[src/rtl/ifetch_unit.sv]
// Instruction fetch front end: single-outstanding imem reader feeding a small
// instruction FIFO, with branch redirect, wrong-path flush and misalignment halt.
module ifetch_unit #(
  parameter logic [31:0] RESET_PC   = 32'h0000_0000,
  parameter int          FIFO_DEPTH = 2
) (
  input  logic        i_clk,
  input  logic        i_reset,
  input  logic        i_redirect,
  input  logic [31:0] i_redirect_pc,
  output logic        o_imem_req,
  output logic [31:0] o_imem_addr,
  input  logic        i_imem_rvalid,
  input  logic [31:0] i_imem_rdata,
  output logic        o_instr_vld,
  output logic [31:0] o_instr,
  output logic [31:0] o_pc,
  input  logic        i_instr_rdy,
  output logic        o_fetch_err
);
  localparam int AW = $clog2(FIFO_DEPTH);
  localparam int CW = AW + 1;
  localparam logic [CW-1:0] FULL = CW'(FIFO_DEPTH);

  typedef enum logic [1:0] {FETCH, STALL, DRAIN, ERR} state_t;

  state_t        state_q, state_d;
  logic          live_q;
  logic [31:0]   addr_q, addr_d;
  logic [31:0]   tgt_q, tgt_d;
  logic          err_q, err_d;
  logic [CW-1:0] count_q, count_d;
  logic [AW-1:0] rd_q, wr_q;
  logic [31:0]   pc_mem    [FIFO_DEPTH];
  logic [31:0]   instr_mem [FIFO_DEPTH];
  logic          push, pop, flush, redir, misaligned;

  // live_q keeps the first request one cycle behind reset release.
  assign o_imem_req  = live_q && (state_q == FETCH || state_q == DRAIN);
  assign o_imem_addr = addr_q;
  assign o_instr_vld = (count_q != '0);
  assign o_instr     = instr_mem[rd_q];
  assign o_pc        = pc_mem[rd_q];
  assign o_fetch_err = err_q;

  always_comb begin
    // NOTE: every signal driven here gets a default first, so no path can infer a latch.
    state_d    = state_q;
    addr_d     = addr_q;
    tgt_d      = tgt_q;
    err_d      = err_q;
    push       = 1'b0;
    flush      = 1'b0;
    redir      = i_redirect && (state_q != ERR);
    misaligned = (i_redirect_pc[1:0] != 2'b00);
    pop        = o_instr_vld && i_instr_rdy && !redir;

    if (redir) begin
      flush = 1'b1;
      err_d = err_q | misaligned;
      if (o_imem_req && !i_imem_rvalid) begin
        // Old address stays on the bus until its response arrives and is dropped.
        state_d = DRAIN;
        tgt_d   = i_redirect_pc;
      end else begin
        state_d = (err_q || misaligned) ? ERR : FETCH;
        addr_d  = i_redirect_pc;
      end
    end else begin
      case (state_q)
        FETCH: if (o_imem_req && i_imem_rvalid) begin
          push   = 1'b1;
          addr_d = addr_q + 32'd4;
          if (count_q - CW'(pop) == FULL - CW'(1)) state_d = STALL;
        end
        STALL: if (pop) state_d = FETCH;
        DRAIN: if (i_imem_rvalid) begin
          state_d = err_q ? ERR : FETCH;
          addr_d  = tgt_q;
        end
        default: ;
      endcase
    end

    count_d = flush ? '0 : count_q + CW'(push) - CW'(pop);
  end

  always_ff @(posedge i_clk or negedge i_reset) begin
    if (!i_reset) begin
      state_q <= FETCH;
      live_q  <= 1'b0;
      addr_q  <= RESET_PC;
      tgt_q   <= RESET_PC;
      err_q   <= 1'b0;
      count_q <= '0;
    end else begin
      // NOTE: non-blocking so every register samples pre-edge values whatever the statement order.
      state_q <= state_d;
      live_q  <= 1'b1;
      addr_q  <= addr_d;
      tgt_q   <= tgt_d;
      err_q   <= err_d;
      count_q <= count_d;
    end
  end

  // NOTE: storage is reset because o_instr/o_pc are driven straight from it and must read zero out of reset.
  always_ff @(posedge i_clk or negedge i_reset) begin
    if (!i_reset) begin
      rd_q <= '0;
      wr_q <= '0;
      for (int i = 0; i < FIFO_DEPTH; i++) begin
        pc_mem[i]    <= '0;
        instr_mem[i] <= '0;
      end
    end else if (flush) begin
      rd_q <= '0;
      wr_q <= '0;
    end else begin
      if (push) begin
        pc_mem[wr_q]    <= addr_q;
        instr_mem[wr_q] <= i_imem_rdata;
        wr_q            <= wr_q + AW'(1);
      end
      if (pop) rd_q <= rd_q + AW'(1);
    end
  end
endmodule

[config.mk]
export PLATFORM = ihp-sg13g2
export DESIGN_NAME = ifetch_unit
export DESIGN_NICKNAME = d
export VERILOG_FILES = /design/src/rtl/ifetch_unit.sv
export SDC_FILE = /design/constraint.sdc
export NUM_CORES = 1
export LEC_CHECK = 0
export BUFFER_PORTS_ARGS = -buffer_cell sg13g2_buf_1
export CELL_PAD_IN_SITES_DETAIL_PLACEMENT = 1
export CELL_PAD_IN_SITES_GLOBAL_PLACEMENT = 2
export CORE_AREA = 17 17 225 228
export CTS_CLUSTER_DIAMETER = 200
export DETAILED_ROUTE_END_ITERATION = 8
export DIE_AREA = 0 0 242 245
export PLACE_DENSITY_LB_ADDON = 0.1
export SLEW_MARGIN = 20
export SYNTH_ARGS = -nofsm -noshare
export SYNTH_HDL_FRONTEND = slang
export SYNTH_SLANG_ARGS = --single-unit
export TNS_END_PERCENT = 10
[constraint.sdc]
create_clock -name i_clk -period 2.3 [get_ports i_clk]
set_input_delay 0.69 -clock i_clk [delete_from_list [all_inputs] [get_ports i_clk]]
set_output_delay 0.69 -clock i_clk [all_outputs]
set_load 0.1 [all_outputs]
**After elaboration in Yosys (flattened, before gate mapping)**

Cells that the tools add are included.
W data, S select, Z words.

- Word-level logic and storage cells: 89
- Output and inout bits: 99
- Register bits after elaboration: 200
- Input port bits: 69

- $add $sub $neg: 6
- Magnitude comparators: 3
- Reduce and logical (&&, ||, !) cells: 22
- Bitwise logic cells: 4
- Mux-type cells: 33
- Equality and inequality tests: 9

Operator list:

| operator | count |
|---|---|
| $mux W32 | 11 |
| $bwmux W64 | 2 |
| $pmux W32 S2 | 1 |
| $add A32 B3 Y32 const B | 1 |
| $demux W32 S1 | 1 |
| $mux W2 | 9 |
| $mux W1 | 8 |
| $reduce_bool A2 Y1 | 4 |
| $logic_and A1 B1 Y1 | 7 |
| $ne A3 B2 Y1 const B | 2 |
| $ne A3 B3 Y1 const B | 2 |
| $pmux W2 S3 | 1 |
| $reduce_and A5 Y1 | 1 |
| $eq A2 B1 Y1 const B | 2 |
| $ge A2 B2 Y1 const B | 2 |
| $ne A2 B2 Y1 const B | 2 |
| $not A1 Y2 | 2 |
| $reduce_and A2 Y1 | 2 |
| $reduce_and A4 Y1 | 1 |
| $reduce_bool A4 Y1 | 1 |
| $sub A2 B1 Y2 | 2 |
| $reduce_bool A3 Y1 | 1 |
| $add A1 B1 Y1 const B | 2 |
| $add A2 B1 Y2 | 1 |
| 7 further kinds | 9 |

**Logic depth before layout (Yosys ltp)**

Gate-level depths: netlist of run 1.

- Depth in word-level cells: 10
- Mapped depth: 9
- Mapped depth without buffers: 5

**Worst setup path before layout of run 1**

No wires, ideal clock.

- Kind: input port to flip-flop
- Start point: input port i_redirect
- End point: register pc_mem[38] in the netlist's numbering
- Arrival: 1.590 ns
- Library setup time: 0.127 ns
- Setup slack: 0.583 ns
- Data required time: 2.173 ns
- Cell stages on the path: 8
- Path buffers: 4
- Cell sequence: buf_2 inv_2 nand4_1 buf_2 nor2_1 buf_2 buf_2 mux2_1

- Longest elaborated chain between the ends: 4
- Elaborated cells on any way between the ends: 5
- Classes of those cells: mux: 2; bitwise: 1; reduce/logical: 2

RTL lines:

| what | RTL line | RTL |
|---|---|---|
| from (decl) | 9 | `input logic i_redirect,` |
| $logic_and A1 B1 Y1 (*) | 54 | `redir = i_redirect && (state_q != ERR);` |
| $mux W1 | 58 | `if (redir) begin` |
| $not A1 Y1 (no line) | - |  |
| $reduce_and A2 Y1 (no line) (*) | - |  |
| to (signal, indexed assignment) | 121 | `pc_mem[wr_q] <= addr_q;` |
| to (decl) | 34 | `logic [31:0] pc_mem [FIFO_DEPTH];` |

Every way passes the cells marked *; elsewhere a longest branch is shown, timed or not.
A chain may end at the register's enable or synchronous reset.

**Final worst setup path of run 1**

- Start point: register rd_q
- End point: output port o_instr[2]

- Longest elaborated chain between the ends: 4

RTL lines:

| what | RTL line | RTL |
|---|---|---|
| from (decl) | 33 | `logic [AW-1:0] rd_q, wr_q;` |
| from (signal assigned) | 125 | `if (pop) rd_q <= rd_q + AW'(1);` |
| $not A1 Y2 (not written as such) | 42 | `assign o_instr = instr_mem[rd_q];` |
| $mux W32 (not written as such) (3 in series) | 42 |  |
| to (decl) | 16 | `output logic [31:0] o_instr,` |

Every way passes these cells. The select of a mux whose other input is x is not followed.

==> results.toml, run 1 <==
[cells_and_area]
layout_commonest_cell = "buf_1"
num-nets-final = 1239
final_layout_size_suffix_gt1_frac = 0.110
layout.cells.non_filler = 1176
final_cell_mix = "buf_1, mux2_1, dfrbpq_1"
diodes = 0
syn_to_final_growth_pct = 17.9

[die]
fp.dieH_um = 245
core_area_mm2 = 0.0431
well_tap_count = 0
start_util = 0.425
top_level_ports = 168
core.rowCount = 55
dieWidth_um = 242
die_area_mm2 = 0.0593

[placed_design]
dpl.hpwl_mm = 31.7
io_buffer_count = 167
gp_routability_congestion = 0.485
dpl.cell_count = 1119

[synthesis]
ys_seq_elements = 200
syn_avg_cell_area_um2 = 20.4
synthesis.area_mm2 = 0.0183
ys_warn_count = 1
syn-instance-count = 899
synth-seq-area-share = 0.535
synth_nets = 968
postSynth.topFlopCell = "dfrbpq_1"
yosysUniqueCellTypes = 35

[run_status]
violated_checks = "max-fanout violations"
result_of_the_run = "finished, violations left"

[setup_path]
critical_path_class = "reg2out"
crit_chain = "buf_1, buf_2, buf_1, mux2_1, buf_2"
critPathCaptureType = "primary output"
setup.worst_path.start_class = "flop"
cp.arrival_ps = 1470
worst_path_max_delay_cell = "dfrbpq_1"
critical_path.max_fanout = 8
critPathMaxStageDelay_ps = 210
critical_path_required_ps = 1610

[timing]
max_slew.worst_pin.slew_ps = 525
hold-worst-slack_ps = 305
post_route_clock_skew_ps = 14.0
final-setup-viol-count = 0
period_share = 0.938
timing_limited_maximum_frequency_mhz = 464
finalHoldViolCount = 0
finalCriticalPeriod_ps = 2160
rsz_0062_raised_after_global_routing = "false"
fin_tns_setup_ps = 0
rel_slew_slack = 0.791
fanout_violations = 1
count_of_final_max_slew_check_failures = 0

[global_route]
wire_length_of_the_first_global_routing_pass_mm = 62.2
grt_start_max_net_pins = 17
initial_antenna_violation_count = 0
global_route.usage.total = 0.0907
first_global_vias = 8511
grt_overflow_total = 0

[power]
ir_drop_uv = 9810
static-leakage-power_uw = 1.38
power-per-cell-area_mw_per_mm2 = 705

[clock_tree]
clock_tree.root_cell = "buf_8"
cts-buffers-inserted = 49
cts_setup_buffers = 0
clk-insertion-delay-late_ps = 380
clock_tree.htree_level_count = 5
clkSlewWorstSetupHoldPaths_ps = 30
cts_sinks = 200
tritoncts = "built"
number_of_buffers_on_the_longest_clock_path = 3

[route]
post-route-drc-count = 0
vias_per_cell = 6.44
drt_pre_antenna_iters = 4
totalWireLength_mm = 40.7
postRouteAntennaNets = 0
detailedRoute.firstIterationViolations = 331
wire_per_inst_um = 34.6
vias = 7575

[job]
cap_viol_max_count = 0

[min_path]
min-delay-path-class = "reg2reg"
[critical path: cells and delay by family (launching register included)]
kind / cells / cell delay [ps]
flops: 1 / 210
mux: 1 / 160
buf+inv: 4 / 720
[worst paths after layout]
kind                                               endpoint  cells past startpoint  slack [ps]                       start
worst max-delay path                             o_instr[2]                      5         140            rd_q$_DFFE_PN0P_
worst min-delay path                  tgt_q[27]$_DFFE_PN0P_                      2         300       tgt_q[27]$_DFFE_PN0P_
worst max register to register  o_imem_addr[20]$_DFFE_PN0P_                      5         570  o_imem_addr[3]$_DFFE_PN0P_
worst min register to register        tgt_q[27]$_DFFE_PN0P_                      2         300       tgt_q[27]$_DFFE_PN0P_
max in group asynchronous            pc_mem[39]$_DFFE_PN0P_                      5         940                     i_reset
min in group asynchronous             tgt_q[28]$_DFFE_PN0P_                      1         690                     i_reset
[area by class of cell]
class | instances | area, µm²
clock buffers | 49 | 1500
fillers | 2741 | 21500
tie cells | 1 | 7.26
repair buffers | 306 | 2510
inverters | 20 | 111
clock inverters | 8 | 43.5
flip-flops and latches | 200 | 9800
multi-input cells | 592 | 7650
[where the power goes]
group	switching, µW	internal, µW	total, µW
clock	1090	2080	3170
sequential	584	6210	6790
combinational	3830	1440	5270
total	5510	9720	15200
[state kept, by name, summed over array words and instances, names as in the netlist]
register	cells
state_q	2
count_q	2
pc_mem	64
wr_q	1
o_fetch_err	1
o_imem_addr	32
rd_q	1
instr_mem	64
live_q	1
tgt_q	32
[through the flow]
stage	instance area, µm²	total power, µW	utilization	setup WS, ps
finish	21600	15200	0.501	143
global route	21600	15900	0.501	9.25
CTS	21600	15300	0.501	4.23
detailed placement	20000	12100	0.465	186
global placement	20000	12100	0.465	208
floorplan	18300	10900	-	583
[what timing repair did]
item	4_1_cts	5_1_grt
gates resized for setup	0	11
setup endpoints to repair	0	18
hold buffers	0	0
[layer usage]
metal | vias up | global-route usage | routed length (µm)
Metal5 | - | 0 | 0
Metal4 | 0 | 0.00152 | 527
Metal3 | 71 | 0.153 | 19400
Metal2 | 3578 | 0.213 | 20800
Metal1 | 3926 | - | -
[cells in the mapped netlist (19+ instances only)]
| master | number | share of area |
|---|---|---|
| mux2_1 | 225 | 0.22 |
| dfrbpq_1 | 200 | 0.53 |
| nand2_1 | 58 | 0.023 |
| o21ai_1 | 58 | 0.029 |
| buf_1 | 43 | 0.017 |
| buf_2 | 36 | 0.018 |
| nor2_1 | 35 | 0.014 |
| nand4_1 | 32 | 0.019 |
| a21oi_1 | 21 | 0.010 |
| a22oi_1 | 21 | 0.012 |
| nand3_1 | 20 | 0.0099 |
| inv_1 | 19 | 0.0056 |
| nand2b_1 | 19 | 0.0094 |
[cells by family after synthesis]
kind of cell	share of synthesized area
compound gates	0.0693
xor+xnor	0.00238
buf+inv	0.0479
flops	0.535
mux	0.223
other cells	0.000396
simple gates	0.123
Power figures use the tool's default switching activity.
==> run 2, diff against run 1 <==
- CAP_MARGIN: not set -> 20
- PLACE_DENSITY: not set -> 0.84
- PLACE_DENSITY_LB_ADDON: 0.1 -> not set
==> results.toml, run 2 (synthesized netlist as in run 1, its figures left out) <==
[route]
totalWireLength_mm = 40.6
wire_per_inst_um = 34.4
drt_pre_antenna_iters = 4
postRouteAntennaNets = 0
metal2_routed_length_mm = 20.7
post-route-drc-count = 0
vias = 7662
vias_per_cell = 6.49
metal4_length_um = 611
route.top_layer_used = "Metal4"
detailedRoute.firstIterationViolations = 318
metal3_wirelength_mm = 19.2

[timing]
period_share = 0.937
post_route_clock_skew_ps = 22.5
final-setup-viol-count = 0
count_of_final_max_slew_check_failures = 0
max_slew.worst_pin.slew_ps = 455
fin_tns_setup_ps = 0
finalHoldViolCount = 0
timing_limited_maximum_frequency_mhz = 464
rsz_0062_raised_after_global_routing = "false"
fanout_violations = 1
rel_slew_slack = 0.818
finalCriticalPeriod_ps = 2150

[cells_and_area]
num-nets-final = 1244
final_layout_size_suffix_gt1_frac = 0.107
syn_to_final_growth_pct = 18.9
final_cell_mix = "buf_1, mux2_1, dfrbpq_1"
layout.cells.non_filler = 1181
layout_commonest_cell = "buf_1"
total_of_fill_cells_in_the_finished_design = 2705
reg_top3 = "instr_mem (64), pc_mem (64)"
diodes = 0

[clock_tree]
cts_sinks = 200
clock_tree.htree_level_count = 5
number_of_buffers_on_the_longest_clock_path = 3
post_cts.resized_instances = 0
clock_tree.root_cell = "buf_8"
tritoncts = "built"
clk-insertion-delay-late_ps = 390
cts_setup_buffers = 0
holdBufCountCts = 0
clkSlewWorstSetupHoldPaths_ps = 30
cts-buffers-inserted = 49

[power]
p_total_uw = 15400
static-leakage-power_uw = 1.38
ir_drop_uv = 9070
power-per-cell-area_mw_per_mm2 = 705

[die]
start_util = 0.425
top_level_ports = 168
core_area_mm2 = 0.0431
dieWidth_um = 242
die_area_mm2 = 0.0593
core.rowCount = 55
well_tap_count = 0
fp.dieH_um = 245

[setup_path]
critical_path.max_fanout = 8
regToRegStartpoint = "live_q$_DFF_PN0_"
start_point_of_the_critical_path = "rd_q$_DFFE_PN0P_"
setup.worst_path.start_class = "flop"
critPathMaxStageDelay_ps = 290
crit_buf_inv = 3
worst_path_max_delay_cell = "buf_1"
cp_common_cell = "buf_1"
critical_path_required_ps = 1610
critical_path_class = "reg2out"
critPathCaptureType = "primary output"
cp.arrival_ps = 1460
crit_chain = "buf_8, buf_1, mux2_1, buf_1"
critPathTopFamily = "buffers and inverters"

[min_path]
holdCritStartpoint = "tgt_q[21]$_DFFE_PN0P_"
min-delay-path-class = "reg2reg"

[global_route]
wire_length_of_the_first_global_routing_pass_mm = 62.6
grt_overflow_total = 0
first_global_vias = 8605
initial_antenna_violation_count = 0
global_route.usage.total = 0.0904
grt_start_max_net_pins = 17

[placed_design]
io_buffer_count = 167
dpl.hpwl_mm = 31.8
dpl.cell_count = 1124
gp_routability_congestion = 0.485

[job]
cap_viol_max_count = 0

[run_status]
violated_checks = "max-fanout violations"
result_of_the_run = "finished, violations left"
run 2: cell types whose count changed in the layout (fill, tap and decap cells not counted), sizes merged:
cell	delta
buf	+5
run 2: final cells by class:
| type | count | area, µm² | share of cell area |
|---|---|---|---|
| clock inverters | 8 | 43.5 | 0.00200 |
| tie cells | 1 | 7.26 | 0.000333 |
| inverters | 20 | 111 | 0.00508 |
| clock buffers | 49 | 1500 | 0.0690 |
| multi-input cells | 592 | 7650 | 0.351 |
| flip-flops and latches | 200 | 9800 | 0.450 |
| repair buffers | 311 | 2690 | 0.123 |
run 2: metal layers:
layer / vias up / track usage
Metal1: 3942 / -
Metal3: 93 / 0.154
Metal5: - / 0
Metal2: 3627 / 0.212
Metal4: 0 / 0.000866
run 2: worst paths after layout:
kind                            cells past startpoint  slack, ps                          end
worst max-delay path                                4        150                  o_instr[29]
worst min-delay path                                2        310        tgt_q[21]$_DFFE_PN0P_
max in group asynchronous                           4        940  o_imem_addr[21]$_DFFE_PN0P_
min in group asynchronous                           1        800  o_imem_addr[29]$_DFFE_PN0P_
worst min register to register                      2        310        tgt_q[21]$_DFFE_PN0P_
worst max register to register                      7        580     instr_mem[8]$_DFFE_PN0P_
run 2: per-stage QoR:
step                hold slack, ps  worst slack [ps]   util  area (µm²)
global placement               294               308  0.470       20200
detailed placement             300               247  0.470       20200
finish                         311               146  0.506       21800
CTS                            310               105  0.506       21800
global route                   321              59.0  0.506       21800
floorplan                      280               583      -       18300
run 2: where the power goes:
group	switching, µW	internal [µW]	total (µW)
Clock	1070	2080	3150
Combinational	3870	1560	5430
Sequential	578	6210	6780
run 2: worst min-delay path, delay by kind of cell (launching register included):
kind / cells / cell delay (ps)
AOI/OAI and AO/OA: 1 / 60
buffers and inverters: 1 / 50
DFF: 1 / 170
==> run 3, diff against run 2 <==
--- a/config.mk
+++ b/config.mk
@@ -6,13 +6,12 @@
 export NUM_CORES = 1
 export LEC_CHECK = 0
+export ABC_CLOCK_PERIOD_IN_PS = 2300
 export BUFFER_PORTS_ARGS = -buffer_cell sg13g2_buf_1
 export CAP_MARGIN = 20
-export CELL_PAD_IN_SITES_DETAIL_PLACEMENT = 1
-export CELL_PAD_IN_SITES_GLOBAL_PLACEMENT = 2
-export CORE_AREA = 17 17 225 228
+export CORE_AREA = 17 17 210 213
 export CTS_CLUSTER_DIAMETER = 200
 export DETAILED_ROUTE_END_ITERATION = 8
-export DIE_AREA = 0 0 242 245
-export PLACE_DENSITY = 0.84
+export DIE_AREA = 0 0 227 230
+export PLACE_DENSITY = 0.7
 export SLEW_MARGIN = 20
 export SYNTH_ARGS = -nofsm -noshare
==> constraint.sdc (replaced) <==
create_clock -name i_clk -period 2.3 [get_ports i_clk]
set_input_delay 0.69 -clock i_clk [delete_from_list [all_inputs] [get_ports i_clk]]
set_output_delay 0.69 -clock i_clk [all_outputs]
set_load 0.02 [all_outputs]
==> results.toml, run 3 (synthesized netlist as in run 1, its figures left out) <==
[clock_tree]
cts_setup_buffers = 0
clock_tree.htree_level_count = 5
post_cts.resized_instances = 0
clkSlewWorstSetupHoldPaths_ps = 30
clock_tree.root_cell = "buf_8"
holdBufCountCts = 0
cts-buffers-inserted = 49
number_of_buffers_on_the_longest_clock_path = 3
cts_sinks = 200
tritoncts = "built"
clk-insertion-delay-late_ps = 370

[setup_path]
crit_chain = "buf_2, buf_2, mux2_1, buf_1"
critical_path_required_ps = 1610
critPathMaxStageDelay_ps = 310
regToRegStartpoint = "state_q[0]$_DFFE_PN0P_"
critical_path_class = "reg2out"
cp.arrival_ps = 1370
crit_buf_inv = 3
setup.worst_path.start_class = "flop"
start_point_of_the_critical_path = "rd_q$_DFFE_PN0P_"
critPathTopFamily = "buffers and inverters"
worst_path_max_delay_cell = "dfrbpq_1"
critical_path.max_fanout = 8
critPathCaptureType = "primary output"
cp_common_cell = "buf_2"

[die]
dieWidth_um = 227
core.rowCount = 51
fp.dieH_um = 230
top_level_ports = 168
die_area_mm2 = 0.0522
core_area_mm2 = 0.0371
well_tap_count = 0
start_util = 0.494

[route]
postRouteAntennaNets = 0
detailedRoute.firstIterationViolations = 437
metal3_wirelength_mm = 17.4
wire_per_inst_um = 31.6
totalWireLength_mm = 37.0
metal4_length_um = 832
post-route-drc-count = 0
vias_per_cell = 6.49
drt_pre_antenna_iters = 4
metal2_routed_length_mm = 18.7
vias = 7588

[cells_and_area]
num-nets-final = 1233
diodes = 0
final_layout_size_suffix_gt1_frac = 0.0726
syn_to_final_growth_pct = 16.8
final_cell_mix = "buf_1, mux2_1, dfrbpq_1"
utilization = 0.577
reg_top3 = "instr_mem (64), pc_mem (64)"
layout_commonest_cell = "buf_1"

[timing]
period_share = 0.895
rel_slew_slack = 0.825
timing_limited_maximum_frequency_mhz = 486
finalCriticalPeriod_ps = 2060
max_slew.worst_pin.slew_ps = 439
fanout_violations = 1
post_route_clock_skew_ps = 5.24
final-setup-viol-count = 0
fin_tns_setup_ps = 0
rsz_0062_raised_after_global_routing = "false"
count_of_final_max_slew_check_failures = 0
finalHoldViolCount = 0

[power]
static-leakage-power_uw = 1.12
share_comb_of_total_power = 0.239
seq_power_share = 0.521
power-per-cell-area_mw_per_mm2 = 607
netSwitchingPower_uw = 3370
sw_frac_of_total = 0.259
clockPowerShare = 0.240
p_int_uw = 9630
ir_drop_uv = 9930

[placed_design]
io_buffer_count = 167
gp_routability_congestion = 0.515
dpl.hpwl_mm = 28.9

[global_route]
global_route.usage.total = 0.0941
grt_overflow_total = 0
wire_length_of_the_first_global_routing_pass_mm = 57.0
first_global_vias = 8130
initial_antenna_violation_count = 0
grt_start_max_net_pins = 17

[job]
cap_viol_max_count = 0

[min_path]
holdCritStartpoint = "tgt_q[27]$_DFFE_PN0P_"
min-delay-path-class = "reg2reg"

[run_status]
result_of_the_run = "finished, violations left"
violated_checks = "max-fanout violations"
## run 3: metrics by stage
step                      hold slack, ps  instance area [µm²]  std cells  setup slack (ps)  total power [µW]
after floorplan                      280                18300        899               590              8860
after detailed placement             299                19900       1113               337              9920
after CTS                            308                21400       1170               174             13100
final                                305                21400       1170               241             13000
after global placement               303                19900       1113               353              9870
after global routing                 322                21400       1170               111             13600
## run 3: final cells by class
| cell class | count | area [µm²] |
|---|---|---|
| fillers | 1878 | 15700 |
| flip-flops and latches | 200 | 9800 |
| multi-input cells | 592 | 7650 |
| repair buffers | 300 | 2310 |
| clock buffers | 49 | 1500 |
| inverters | 20 | 111 |
| clock inverters | 8 | 43.5 |
| tie cells | 1 | 7.26 |
## run 3: routing by layer
| metal | up-vias | track usage | part of all wire |
|---|---|---|---|
| Metal5 | - | 0 | 0 |
| Metal4 | 0 | 0.000765 | 0.022 |
| Metal3 | 142 | 0.156 | 0.47 |
| Metal2 | 3527 | 0.227 | 0.51 |
| Metal1 | 3919 | - | - |
## run 3: worst reg2reg max path, delay by kind of cell, from the launching register on
| family | cells | stage delay, ps |
|---|---|---|
| AND/OR/NAND/NOR | 3 | 620 |
| flip-flops | 1 | 240 |
| multiplexers | 1 | 210 |
| buffers and inverters | 3 | 460 |
## run 3: power by group through the flow
stage / logic [µW] / registers [µW] / clock network (µW)
2_1_floorplan: 2210 / 6660 / 0
3_3_place_gp: 3080 / 6790 / 0
3_5_place_dp: 3110 / 6820 / 0
4_1_cts: 3130 / 6780 / 3150
5_1_grt: 3400 / 6880 / 3300
6_report: 3110 / 6770 / 3120
## run 3: final timing paths
| check | end | slack (ps) | cells past startpoint |
|---|---|---|---|
| max | o_pc[0] | 240 | 4 |
| min | tgt_q[27]$_DFFE_PN0P_ | 300 | 2 |
| max reg2reg | pc_mem[14]$_DFFE_PN0P_ | 650 | 7 |
| min reg2reg | tgt_q[27]$_DFFE_PN0P_ | 300 | 2 |
| max in group asynchronous | pc_mem[9]$_DFFE_PN0P_ | 1100 | 4 |
| min in group asynchronous | tgt_q[15]$_DFFE_PN0P_ | 630 | 1 |
